`src/rtl/cpu_control_if.sv`:
```
// Memory bus between the SRM controller and instruction/data memory.
// The controller issues mem_cmd/mem_addr; memory returns mem_rdata one cycle later.
interface cpu_control_if;
  logic [1:0]  mem_cmd;
  logic [7:0]  mem_addr;
  logic [15:0] mem_rdata;

  modport master (output mem_cmd, output mem_addr, input mem_rdata);
  modport slave  (input mem_cmd, input mem_addr, output mem_rdata);
endinterface

```
`src/rtl/cpu_control.sv`:
```
// Fetch/decode/sequencing controller for the Simple RISC Machine.
// Moore FSM owning PC, IR and the load/store data-address register.
module cpu_control (
  input  logic                 clk,
  input  logic                 reset,
  cpu_control_if.master        bus,
  input  logic [15:0]          datapath_out,
  output logic [7:0]           PC,
  output logic [2:0]           readnum,
  output logic [2:0]           writenum,
  output logic [3:0]           vsel,
  output logic                 loada,
  output logic                 loadb,
  output logic                 loadc,
  output logic                 loads,
  output logic                 write,
  output logic                 asel,
  output logic                 bsel,
  output logic                 sximmsel,
  output logic [1:0]           shift,
  output logic [1:0]           ALUop,
  output logic [15:0]          sximm8,
  output logic [15:0]          sximm5,
  output logic                 halted
);
  localparam logic [3:0] S_RST   = 4'd0;
  localparam logic [3:0] S_IF1   = 4'd1;
  localparam logic [3:0] S_IF2   = 4'd2;
  localparam logic [3:0] S_DEC   = 4'd3;
  localparam logic [3:0] S_WIMM  = 4'd4;
  localparam logic [3:0] S_GETA  = 4'd5;
  localparam logic [3:0] S_GETB  = 4'd6;
  localparam logic [3:0] S_ALU   = 4'd7;
  localparam logic [3:0] S_WREG  = 4'd8;
  localparam logic [3:0] S_ADDR  = 4'd9;
  localparam logic [3:0] S_LADDR = 4'd10;
  localparam logic [3:0] S_RD1   = 4'd11;
  localparam logic [3:0] S_RD2   = 4'd12;
  localparam logic [3:0] S_STC   = 4'd13;
  localparam logic [3:0] S_WR    = 4'd14;
  localparam logic [3:0] S_HALT  = 4'd15;

  logic [3:0]  state_q, state_d;
  logic [7:0]  pc_q, pc_d;
  logic [15:0] ir_q, ir_d;
  logic [7:0]  da_q, da_d;

  logic [2:0] opcode, rn, rd, rm;
  logic [1:0] op, sh;
  logic       is_movi, is_movr, is_alu, is_cmp, is_mvn, is_ldr, is_str;

  // Only the low byte of C forms an address.
  logic unused_dp_hi;
  assign unused_dp_hi = ^datapath_out[15:8];

  assign opcode = ir_q[15:13];
  assign op     = ir_q[12:11];
  assign rn     = ir_q[10:8];
  assign rd     = ir_q[7:5];
  assign sh     = ir_q[4:3];
  assign rm     = ir_q[2:0];

  assign is_movi = (opcode == 3'b110) && (op == 2'b10);
  assign is_movr = (opcode == 3'b110) && (op == 2'b00);
  assign is_alu  = (opcode == 3'b101);
  assign is_cmp  = is_alu && (op == 2'b01);
  assign is_mvn  = is_alu && (op == 2'b11);
  assign is_ldr  = (opcode == 3'b011) && (op == 2'b00);
  assign is_str  = (opcode == 3'b100) && (op == 2'b00);

  assign sximm8 = {{8{ir_q[7]}}, ir_q[7:0]};
  assign sximm5 = {{11{ir_q[4]}}, ir_q[4:0]};
  assign PC     = pc_q;

  always_comb begin
    state_d = state_q;
    pc_d    = pc_q;
    ir_d    = ir_q;
    da_d    = da_q;
    case (state_q)
      S_RST:   state_d = S_IF1;
      S_IF1:   state_d = S_IF2;
      S_IF2: begin
        ir_d    = bus.mem_rdata;
        pc_d    = pc_q + 8'd1;
        state_d = S_DEC;
      end
      S_DEC: begin
        if (is_movi)                 state_d = S_WIMM;
        else if (is_movr || is_mvn)  state_d = S_GETB;
        else if (is_alu)             state_d = S_GETA;
        else if (is_ldr || is_str)   state_d = S_GETA;
        else                         state_d = S_HALT;
      end
      S_WIMM:  state_d = S_IF1;
      S_GETA:  state_d = (is_ldr || is_str) ? S_ADDR : S_GETB;
      S_GETB:  state_d = is_str ? S_STC : S_ALU;
      S_ALU:   state_d = is_cmp ? S_IF1 : S_WREG;
      S_WREG:  state_d = S_IF1;
      S_ADDR:  state_d = S_LADDR;
      S_LADDR: begin
        da_d    = datapath_out[7:0];
        state_d = is_ldr ? S_RD1 : S_GETB;
      end
      S_RD1:   state_d = S_RD2;
      S_RD2:   state_d = S_IF1;
      S_STC:   state_d = S_WR;
      S_WR:    state_d = S_IF1;
      default: state_d = S_HALT;
    endcase
  end

  always_ff @(posedge clk) begin
    if (reset) begin
      state_q <= S_RST;
      pc_q    <= 8'h00;
      ir_q    <= 16'h0000;
      da_q    <= 8'h00;
    end else begin
      state_q <= state_d;
      pc_q    <= pc_d;
      ir_q    <= ir_d;
      da_q    <= da_d;
    end
  end

  always_comb begin
    bus.mem_cmd  = 2'b00;
    bus.mem_addr = pc_q;
    readnum      = 3'd0;
    writenum     = 3'd0;
    vsel         = 4'b0000;
    loada        = 1'b0;
    loadb        = 1'b0;
    loadc        = 1'b0;
    loads        = 1'b0;
    write        = 1'b0;
    asel         = 1'b0;
    bsel         = 1'b0;
    sximmsel     = 1'b0;
    shift        = 2'b00;
    ALUop        = 2'b00;
    halted       = 1'b0;
    case (state_q)
      S_IF1, S_IF2: bus.mem_cmd = 2'b01;
      S_WIMM: begin
        vsel     = 4'b0010;
        write    = 1'b1;
        writenum = rn;
      end
      S_GETA: begin
        readnum = rn;
        loada   = 1'b1;
      end
      S_GETB: begin
        readnum = is_str ? rd : rm;
        loadb   = 1'b1;
      end
      S_ALU: begin
        shift = sh;
        ALUop = is_alu ? op : 2'b00;
        asel  = is_movr || is_mvn;
        loadc = !is_cmp;
        loads = is_cmp;
      end
      S_WREG: begin
        vsel     = 4'b1000;
        write    = 1'b1;
        writenum = rd;
      end
      S_ADDR: begin
        bsel  = 1'b1;
        loadc = 1'b1;
      end
      S_RD1: begin
        bus.mem_cmd  = 2'b01;
        bus.mem_addr = da_q;
      end
      S_RD2: begin
        bus.mem_cmd  = 2'b01;
        bus.mem_addr = da_q;
        vsel         = 4'b0001;
        write        = 1'b1;
        writenum     = rd;
      end
      S_STC: begin
        asel  = 1'b1;
        loadc = 1'b1;
      end
      S_WR: begin
        bus.mem_cmd  = 2'b10;
        bus.mem_addr = da_q;
      end
      S_HALT:  halted = 1'b1;
      default: ;
    endcase
  end
endmodule

```
`src/flat_wrapper.sv`:
```
// flat-port wrapper written by rule: the top's interface ports become plain ports
module cpu_control_flat 
  (clk, reset, datapath_out, PC, readnum, writenum, vsel, loada, loadb, loadc, loads, write, asel, bsel, sximmsel, shift, ALUop, sximm8, sximm5, halted, bus_mem_cmd, bus_mem_addr, bus_mem_rdata);
  cpu_control_if bus_i ();
  input  logic clk;
  input  logic reset;
  input  logic [15:0] datapath_out;
  output logic [7:0] PC;
  output logic [2:0] readnum;
  output logic [2:0] writenum;
  output logic [3:0] vsel;
  output logic loada;
  output logic loadb;
  output logic loadc;
  output logic loads;
  output logic write;
  output logic asel;
  output logic bsel;
  output logic sximmsel;
  output logic [1:0] shift;
  output logic [1:0] ALUop;
  output logic [15:0] sximm8;
  output logic [15:0] sximm5;
  output logic halted;
  output wire logic [$bits(bus_i.mem_cmd)-1:0] bus_mem_cmd;
  output wire logic [$bits(bus_i.mem_addr)-1:0] bus_mem_addr;
  input wire logic [$bits(bus_i.mem_rdata)-1:0] bus_mem_rdata;
  assign bus_mem_cmd = bus_i.mem_cmd;
  assign bus_mem_addr = bus_i.mem_addr;
  assign bus_i.mem_rdata = bus_mem_rdata;
  cpu_control u_core (.clk(clk), .reset(reset), .bus(bus_i), .datapath_out(datapath_out), .PC(PC), .readnum(readnum), .writenum(writenum), .vsel(vsel), .loada(loada), .loadb(loadb), .loadc(loadc), .loads(loads), .write(write), .asel(asel), .bsel(bsel), .sximmsel(sximmsel), .shift(shift), .ALUop(ALUop), .sximm8(sximm8), .sximm5(sximm5), .halted(halted));
endmodule
```
`config.mk`:
```
export PLATFORM = asap7
export DESIGN_NAME = cpu_control_flat
export DESIGN_NICKNAME = d
export VERILOG_FILES = /design/src/rtl/cpu_control_if.sv /design/src/rtl/cpu_control.sv /design/src/flat_wrapper.sv
export SDC_FILE = /design/constraint.sdc
export NUM_CORES = 1
export LEC_CHECK = 0
export BUFFER_PORTS_ARGS = -buffer_cell BUFx2_ASAP7_75t_R
export CORE_MARGIN = 1
export CORE_UTILIZATION = 35
export CORNER = WC
export DETAILED_ROUTE_END_ITERATION = 16
export HOLD_SLACK_MARGIN = 5.0
export PLACE_DENSITY = 0.68
export SLEW_MARGIN = 15
export SYNTH_ARGS = -nofsm -noshare
export SYNTH_HDL_FRONTEND = slang
export SYNTH_SLANG_ARGS = --single-unit
```
`constraint.sdc`:
```
# times in ps, capacitances in fF
create_clock -name clk -period 890 [get_ports clk]
set_clock_uncertainty 10 [all_clocks]
set_input_delay 44.5 -clock clk [delete_from_list [all_inputs] [get_ports clk]]
set_output_delay 44.5 -clock clk [all_outputs]
set_load 5 [all_outputs]
```
==> impl_metrics.yaml, run 1 <==
outcome:
  status: "finished, final reports clean"
logic_synthesis:
  synth_commonest_cells: "75 x BUFx2, 37 x NAND2x1, 36 x DFFHQNx1, 28 x INVx1, 28 x OA211x2"
  ys.flop_type: "DFFHQNx1"
  syn_area_per_cell_sq_um: 0.111
  ys_warn_count: 1
  syn_inst: 318
  synth_top_area_cell: "DFFHQNx1"
  yosysSeqAreaShare_pct: 29.7
  netlist_area_sq_um: 35.3
  yosys-top-cells-area: "DFFHQNx1 30%, BUFx2 15%, OA211x2 9.3%"
  ys_ff_latch: 36
  synth_top_area_share_pct: 29.7
  synthArstFlopShare_pct: 0
  synthDistinctLibCells: 29
  yosysMostFrequentCell: "BUFx2"
power:
  p_sw_uw: 68.3
  p_leak_nw: 595
  p_per_area_mw_per_mm2: 3890
  p_sw_share_pct: 41.9
  pwr-share-comb_pct: 48.0
  p_int_uw: 94.1
  vdd_drop_max_uv: 1800
  clockPowerShare_pct: 15.8
  seqPwrFrac_pct: 36.2
sta:
  rsz0062_at_grt: "false"
  worstMarginPinSlew_ps: 215
  hold_viol_final: 0
  maxSlewViolCount: 0
  whs_ps: 22.4
  min_period_ps: 598
  final.period_utilization_pct: 67.2
  setup_violations: 0
  setup_tns_ps: 0
  maxSlewHeadroom_pct: 32.8
  fmax_mhz: 1670
worst_setup_path:
  arrival_ps: 543
  cp_top_family: "flip-flops"
  r2r-end: "u_core.PC[0]"
  cp.depth: 6
  path_common_cell: "OA21x2"
  critPathKind: "reg2out"
  reg2regPathDepth: 5
  crit_path_end: "bus_mem_addr[3]"
  path_buf_inv: 1
  worst_path_largest_cell_delay_ps: 166
  start_kind: "flop"
  path_max_fanout: 16
  regToRegSetupSlack_ps: 334
  rr_startpoint: "u_core.state_q[0]"
  cp-end-kind: "output port"
  cpMaxStageDelayCell: "DFFHQNx1"
  required_ps: 836
  startpoint: "u_core.state_q[0]"
  cp_cell_sequence: "NOR2x1, AND2x2, OA21x2, NAND2x1, OA21x2, BUFx2"
clocking:
  clock_sinks: 36
  cts-root-buf: "BUFx2"
  h-tree-depth: 2
  cts-resized-gates: 0
  clk_pin_slew_ps: 53
  cts_buffers: 5
  cts_setup_buffers: 0
  cts_tree: "built"
  max-clock-path-buffers: 2
  clk-insertion-delay-late_ps: 80
drt:
  avgRoutedWirePerCell_um: 1.63
  m2_length_um: 276
  wirelength_um: 730
  num_vias: 2725
  drt_iter0_markers: 77
  dr_wl_m3_um: 334
  drc_errors: 0
  via_per_inst: 6.08
  drtAntennaViolNets: 0
  firstDrtPassIters: 4
  m4WireLength_um: 64
worst_hold_path:
  hold_class: "in2reg"
grt:
  grtUsageTotal_pct: 6.14
  grt_max_degree: 23
  grt_overflow: 0
  grt_pass1_wl_um: 1180
  grt_pass1_vias: 2569
job:
  drv_cap: 0
floorplan:
  start_util_pct: 36.4
  die-area_sq_um: 145
  core_sq_um: 97.1
  rows: 36
  num_io_pins: 107
  die_h_um: 12.0
  die_width_um: 12.0
placement:
  place.gp.congestion: 0.566
  place_hpwl_um: 570
  io_buffers: 96
layout:
  fill_cells: 532
  antennaDiodeCount: 0
  regArea_sq_um: 10.5
  nets: 409
  syn2layout_area_growth_pct: 18.7
  drive_above_1_share_pct: 53.2
  multiInputGateArea_sq_um: 17.9
power groups by stage:
| stage | combinational, mW | sequential [mW] | clock [mW] |
|---|---|---|---|
| after floorplan | 0.0772 | 0.0570 | 0 |
| after global placement | 0.0763 | 0.0607 | 0 |
| after detailed placement | 0.0768 | 0.0608 | 0 |
| after CTS | 0.0787 | 0.0591 | 0.0263 |
| after global routing | 0.0817 | 0.0599 | 0.0274 |
| final | 0.0782 | 0.0590 | 0.0257 |
repair_timing:
action,4_1_cts,5_1_grt
setup endpoints to repair,0,0
hold buffers,27,0
hold endpoints to repair,25,0
sequential cells by signal, summed over array words and instances, names as in the netlist:
register        count
u_core.PC           8
u_core.da_q         8
u_core.ir_q        16
u_core.state_q      4
metal layers:
metal  vias to the layer above  share of wire [%]  global-route usage, %
M3                         162                 46                   11.5
M5                           0                7.7                   3.42
M7                           -                  0                      0
M2                        1370                 38                   12.9
M6                           0                  0                      0
M4                          73                8.8                   2.36
M1                        1120                  -                      -
worst min-delay path: stages:
cell,delay [ps]
BUFx2,23
BUFx2,27
OA211x2,46
cell usage in the layout (no fill, tap or decap), types with 5 or more instances in the layout:
master,n
BUFx2,129
INVx1,28
OAI21x1,5
DFFHQNx1,36
OA211x2,28
OA21x2,13
NOR2x1,10
AND3x1,12
AND2x2,15
OAI22x1,7
OR3x1,10
AO21x1,8
NAND2x1,37
OR4x1,5
OR2x2,5
area by class of cell:
type / count / share of cell area, %
Tap cell: 72 / 5.01
Clock buffer: 8 / 2.12
Inverter: 30 / 3.20
Tie cell: 2 / 0.209
Sequential cell: 36 / 25.1
Multi-Input combinational cell: 175 / 42.6
Timing Repair Buffer: 125 / 21.8
worst min-delay path by stage:
stage | slack (ps) | depth (start not counted) | endpoint | startpoint
final | 22 | 3 | u_core.ir_q[14] | bus_mem_rdata[14]
after global routing | 11 | 3 | u_core.da_q[3] | datapath_out[3]
after CTS | 17 | 3 | u_core.da_q[5] | datapath_out[5]
after detailed placement | 56 | 2 | u_core.state_q[2] | reset
after global placement | 55 | 2 | u_core.state_q[2] | reset
after floorplan | 26 | 1 | u_core.state_q[2] | reset
logic make-up after synthesis:
logic type      count (synthesis)  share of synthesized area (%)
buf+inv                       106                           19.5
simple gates                  103                           26.6
compound gates                 69                           22.6
flops                          36                           29.7
xor+xnor                        3                           1.40
other cells                     1                          0.124
metrics by stage:
step	std cells	utilization, %	worst slack [ps]	power, mW	cell area (sq um)
after floorplan	319	-	464	0.134	35.3
after global placement	413	40.2	340	0.137	39.0
after detailed placement	413	40.2	337	0.138	39.0
after CTS	448	43.2	289	0.164	41.9
after global routing	448	43.2	269	0.169	41.9
final	448	43.2	292	0.163	41.9
(Power assumes the default switching activity.)
==> run 2, diff against run 1 <==
Clock period 890 ps to 620 ps, I/O delays scaled along.
==> impl_metrics.yaml, run 2 (synthesized netlist as in run 1, its figures left out) <==
layout:
  design_area_sq_um: 42.7
  regMostFlops: "u_core.ir_q"
  antennaDiodeCount: 0
  largest_reg_flops: 16
  layout_commonest_cell: "BUFx2"
  syn2layout_area_growth_pct: 20.9
  nets: 423
  most-common-layout-cells: "145 x BUFx2, 37 x NAND2x1, 36 x DFFHQNx1"
  drive_above_1_share_pct: 54.8
worst_hold_path:
  hold_class: "in2reg"
worst_setup_path:
  path_buf_inv: 2
  worst_path_largest_cell_delay_ps: 158
  cp_top_family: "flip-flops"
  arrival_ps: 526
  cp-end-kind: "output port"
  path_max_fanout: 16
  cp_cell_sequence: "INVx2, AND2x2, OA21x2, NAND2x1, OA21x2, BUFx2"
  cpMaxStageDelayCell: "DFFHQNx1"
  start_kind: "flop"
  path_common_cell: "OA21x2"
  critPathKind: "reg2out"
  required_ps: 579
clocking:
  clock_sinks: 36
  cts-root-buf: "BUFx2"
  cts_setup_buffers: 0
  max-clock-path-buffers: 2
  cts_buffers: 5
  h-tree-depth: 2
  clk_pin_slew_ps: 49
  cts_tree: "built"
  clk-insertion-delay-late_ps: 77
power:
  p_sw_uw: 97.9
  vdd_drop_max_uv: 2160
  clockPowerShare_pct: 13.0
  p_leak_nw: 603
  p_per_area_mw_per_mm2: 5360
  pwr-share-comb_pct: 50.8
  p_int_uw: 130
  seqPwrFrac_pct: 36.2
  p_sw_share_pct: 42.8
drt:
  num_vias: 2775
  drtAntennaViolNets: 0
  firstDrtPassIters: 3
  wirelength_um: 746
  avgRoutedWirePerCell_um: 1.62
  dr_wl_m3_um: 343
  m2_length_um: 290
  via_per_inst: 6.02
  m4WireLength_um: 57
  drc_errors: 0
  drt_iter0_markers: 90
grt:
  grt_pass1_wl_um: 1200
  grt_pass1_vias: 2656
  grt_overflow: 0
  grtUsageTotal_pct: 6.22
  grt_max_degree: 23
sta:
  fmax_mhz: 1760
  hold_viol_final: 0
  setup_tns_ps: 0
  rsz0062_at_grt: "false"
  min_period_ps: 567
  maxSlewHeadroom_pct: 45.2
  worstMarginPinSlew_ps: 175
  maxSlewViolCount: 0
  final.period_utilization_pct: 91.4
  fin_ws_ps: 53.2
  setup_violations: 0
floorplan:
  die_h_um: 12.0
  start_util_pct: 36.4
  die_width_um: 12.0
  core_sq_um: 97.1
  die-area_sq_um: 145
  rows: 36
  num_io_pins: 107
placement:
  place_hpwl_um: 579
  io_buffers: 96
  place.gp.congestion: 0.548
  placed_area_sq_um: 39.4
  pre_cts_ws_ps: 143
outcome:
  status: "finished, final reports clean"
job:
  drv_cap: 0
-- run 2: area by class of cell --
type | count | area [sq um]
clock buffer | 7 | 0.642
fill | 540 | 54.4
multi-input combinational | 175 | 17.9
sequential | 36 | 10.5
tie | 2 | 0.0875
tap | 72 | 2.10
timing repair buffer | 139 | 10.1
inverter | 30 | 1.34
-- run 2: what timing repair did --
action / 4_1_cts / 5_1_grt
hold buffers: 27 / 9
hold endpoints to repair: 25 / 9
resized for setup: 0 / 0
-- run 2: worst paths after layout --
path / start / end / slack (ps) / cells after the start
setup / recovery: u_core.state_q[2] / bus_mem_addr[6] / 53 / 6
hold / removal: datapath_out[1] / u_core.da_q[1] / 12 / 3
setup reg to reg: u_core.state_q[2] / u_core.PC[7] / 131 / 5
hold reg to reg: u_core.PC[2] / u_core.PC[2] / 94 / 2
-- run 2: worst register-to-register path, delay by kind of cell (launching register included) --
kind	cells	stage delay (ps)
flops	1	158
xor+xnor	1	26
simple gates	4	276
-- run 2: routing by layer --
metal	track usage [%]	part of all wire, %	vias up
M4	2.31	7.6	72
M3	11.9	46	159
M5	3.03	7.4	0
M6	0	0	0
M2	13.3	39	1397
M1	-	-	1147
M7	0	0	-
-- run 2: stage by stage --
stage | util (%) | std cells | hold slack [ps] | power, mW
floorplan | - | 319 | 12.3 | 0.192
global placement | 40.6 | 418 | 41.6 | 0.197
detailed placement | 40.6 | 418 | 42.0 | 0.198
CTS | 43.3 | 452 | 8.45 | 0.229
global route | 43.9 | 461 | 5.03 | 0.237
finish | 43.9 | 461 | 12.3 | 0.228
-- run 2: power groups by stage --
| stage | clock (mW) | sequential, mW | combinational (mW) |
|---|---|---|---|
| 2_1_floorplan | 0 | 0.0818 | 0.111 |
| 3_3_place_gp | 0 | 0.0851 | 0.112 |
| 3_5_place_dp | 0 | 0.0851 | 0.113 |
| 4_1_cts | 0.0303 | 0.0827 | 0.116 |
| 5_1_grt | 0.0319 | 0.0837 | 0.122 |
| 6_report | 0.0297 | 0.0827 | 0.116 |
==> run 3, diff against run 2 <==
Settings changed: CELL_PAD_IN_SITES_DETAIL_PLACEMENT set to 1, CELL_PAD_IN_SITES_GLOBAL_PLACEMENT set to 2, CORE_UTILIZATION 35 to 29, PLACE_DENSITY 0.68 to 0.88.
==> impl_metrics.yaml, run 3 (synthesized netlist as in run 1, its figures left out) <==
floorplan:
  rows: 40
  core_sq_um: 118
  num_io_pins: 107
  die_width_um: 13.0
  die-area_sq_um: 170
  die_h_um: 13.0
  start_util_pct: 29.8
drt:
  via_per_inst: 5.97
  drtAntennaViolNets: 0
  drt_iter0_markers: 111
  firstDrtPassIters: 4
  drc_errors: 0
  num_vias: 2752
  wirelength_um: 823
  avgRoutedWirePerCell_um: 1.79
worst_setup_path:
  arrival_ps: 512
  critPathKind: "reg2out"
  start_kind: "flop"
  cp-end-kind: "output port"
  path_max_fanout: 9
  required_ps: 579
clocking:
  cts-root-buf: "BUFx4"
  clock_sinks: 36
  cts_buffers: 5
  cts_tree: "built"
  max-clock-path-buffers: 2
  clk-insertion-delay-late_ps: 80
  cts_setup_buffers: 0
  clk_pin_slew_ps: 34
  h-tree-depth: 2
layout:
  regArea_sq_um: 10.5
  largest_reg_flops: 16
  layout_commonest_cell: "BUFx2"
  regMostFlops: "u_core.ir_q"
  multiInputGateArea_sq_um: 17.9
  most-common-layout-cells: "130 x BUFx2, 37 x NAND2x1, 36 x DFFHQNx1"
  final_util_pct: 35.9
  fill_cells: 754
  antennaDiodeCount: 0
  syn2layout_area_growth_pct: 20.3
  drive_above_1_share_pct: 53.8
  nets: 414
  fin_cells: 461
placement:
  place.gp.congestion: 0.587
  place_hpwl_um: 641
  dp_cells: 426
  io_buffers: 96
grt:
  grt_use_m3_pct: 11.7
  top_usage_layer: "M2"
  grt_util_m2_pct: 13.4
  grt_max_degree: 37
  grt_util_m4_pct: 2.05
  grt_pass1_wl_um: 1310
  grt_pass1_vias: 2796
  grtUsageTotal_pct: 6.02
  grt_overflow: 0
sta:
  setup_violations: 0
  setup_tns_ps: 0
  fmax_mhz: 1810
  maxSlewViolCount: 0
  min_period_ps: 553
  hold_viol_final: 0
  maxSlewHeadroom_pct: 46.3
  worstMarginPinSlew_ps: 172
  whs_ps: 13.3
  final.period_utilization_pct: 89.2
  rsz0062_at_grt: "false"
power:
  p_leak_nw: 600
  power.total_uw: 236
  vdd_drop_max_uv: 2690
  p_per_area_mw_per_mm2: 5550
worst_hold_path:
  hold_class: "in2reg"
job:
  drv_cap: 0
outcome:
  status: "finished, final reports clean"
==> run 3: cell types whose count changed in the layout (fill, tap and decap cells not counted) <==
cell	before	now
BUFx4	0	5
INVx3	0	1
BUFx2	145	130
BUFx3	0	1
==> run 3: critical path, cell delays in order (launching register included) <==
cell and delay (ps):
DFFHQNx1 128, BUFx2 66, OR2x2 43, OR3x1 73, NOR2x1 41, AND2x2 39
BUFx2 41
==> run 3: repair_timing <==
item                      in CTS  in global routing
hold buffers                  27                  0
hold endpoints to repair      25                  0
gates resized for setup        0                  0
==> run 3: final timing paths <==
check / start / end / slack, ps / cells past startpoint
min reg2reg: u_core.PC[6] / u_core.PC[6] / 95 / 2
max: u_core.state_q[0] / ALUop[1] / 67 / 6
max reg2reg: u_core.state_q[0] / u_core.state_q[0] / 161 / 6
min: bus_mem_rdata[3] / u_core.ir_q[3] / 13 / 3
==> run 3: final cells by class <==
| type | count | share of cell area (%) |
|---|---|---|
| tie cells | 2 | 0.206 |
| multi-input cells | 175 | 42.1 |
| clock inverters | 1 | 0.172 |
| well taps | 80 | 5.49 |
| inverters | 30 | 3.16 |
| repair buffers | 130 | 22.3 |
| clock buffers | 7 | 1.85 |
| flip-flops and latches | 36 | 24.7 |
==> run 3: metrics by stage <==
stage | setup slack [ps] | cell area (sq um)
2_1_floorplan | 207 | 35.3
3_3_place_gp | 162 | 39.6
3_5_place_dp | 160 | 39.6
4_1_cts | 65.0 | 42.5
5_1_grt | 44.8 | 42.5
6_report | 67.2 | 42.5
==> run 3: power breakdown <==
group | internal (mW) | total (mW) | switching, mW | leakage (nW)
sequential | 0.0700 | 0.0819 | 0.0118 | 95.1
combinational | 0.0469 | 0.117 | 0.0700 | 491
clock | 0.0184 | 0.0365 | 0.0181 | 14.5
total | 0.135 | 0.236 | 0.0999 | 600
==> run 3: metal layers <==
| layer | vias to the layer above | routed length [um] |
|---|---|---|
| M6 | 0 | 0 |
| M2 | 1395 | 325 |
| M7 | - | 0 |
| M1 | 1130 | - |
| M4 | 75 | 57 |
| M3 | 152 | 386 |
| M5 | 0 | 53 |
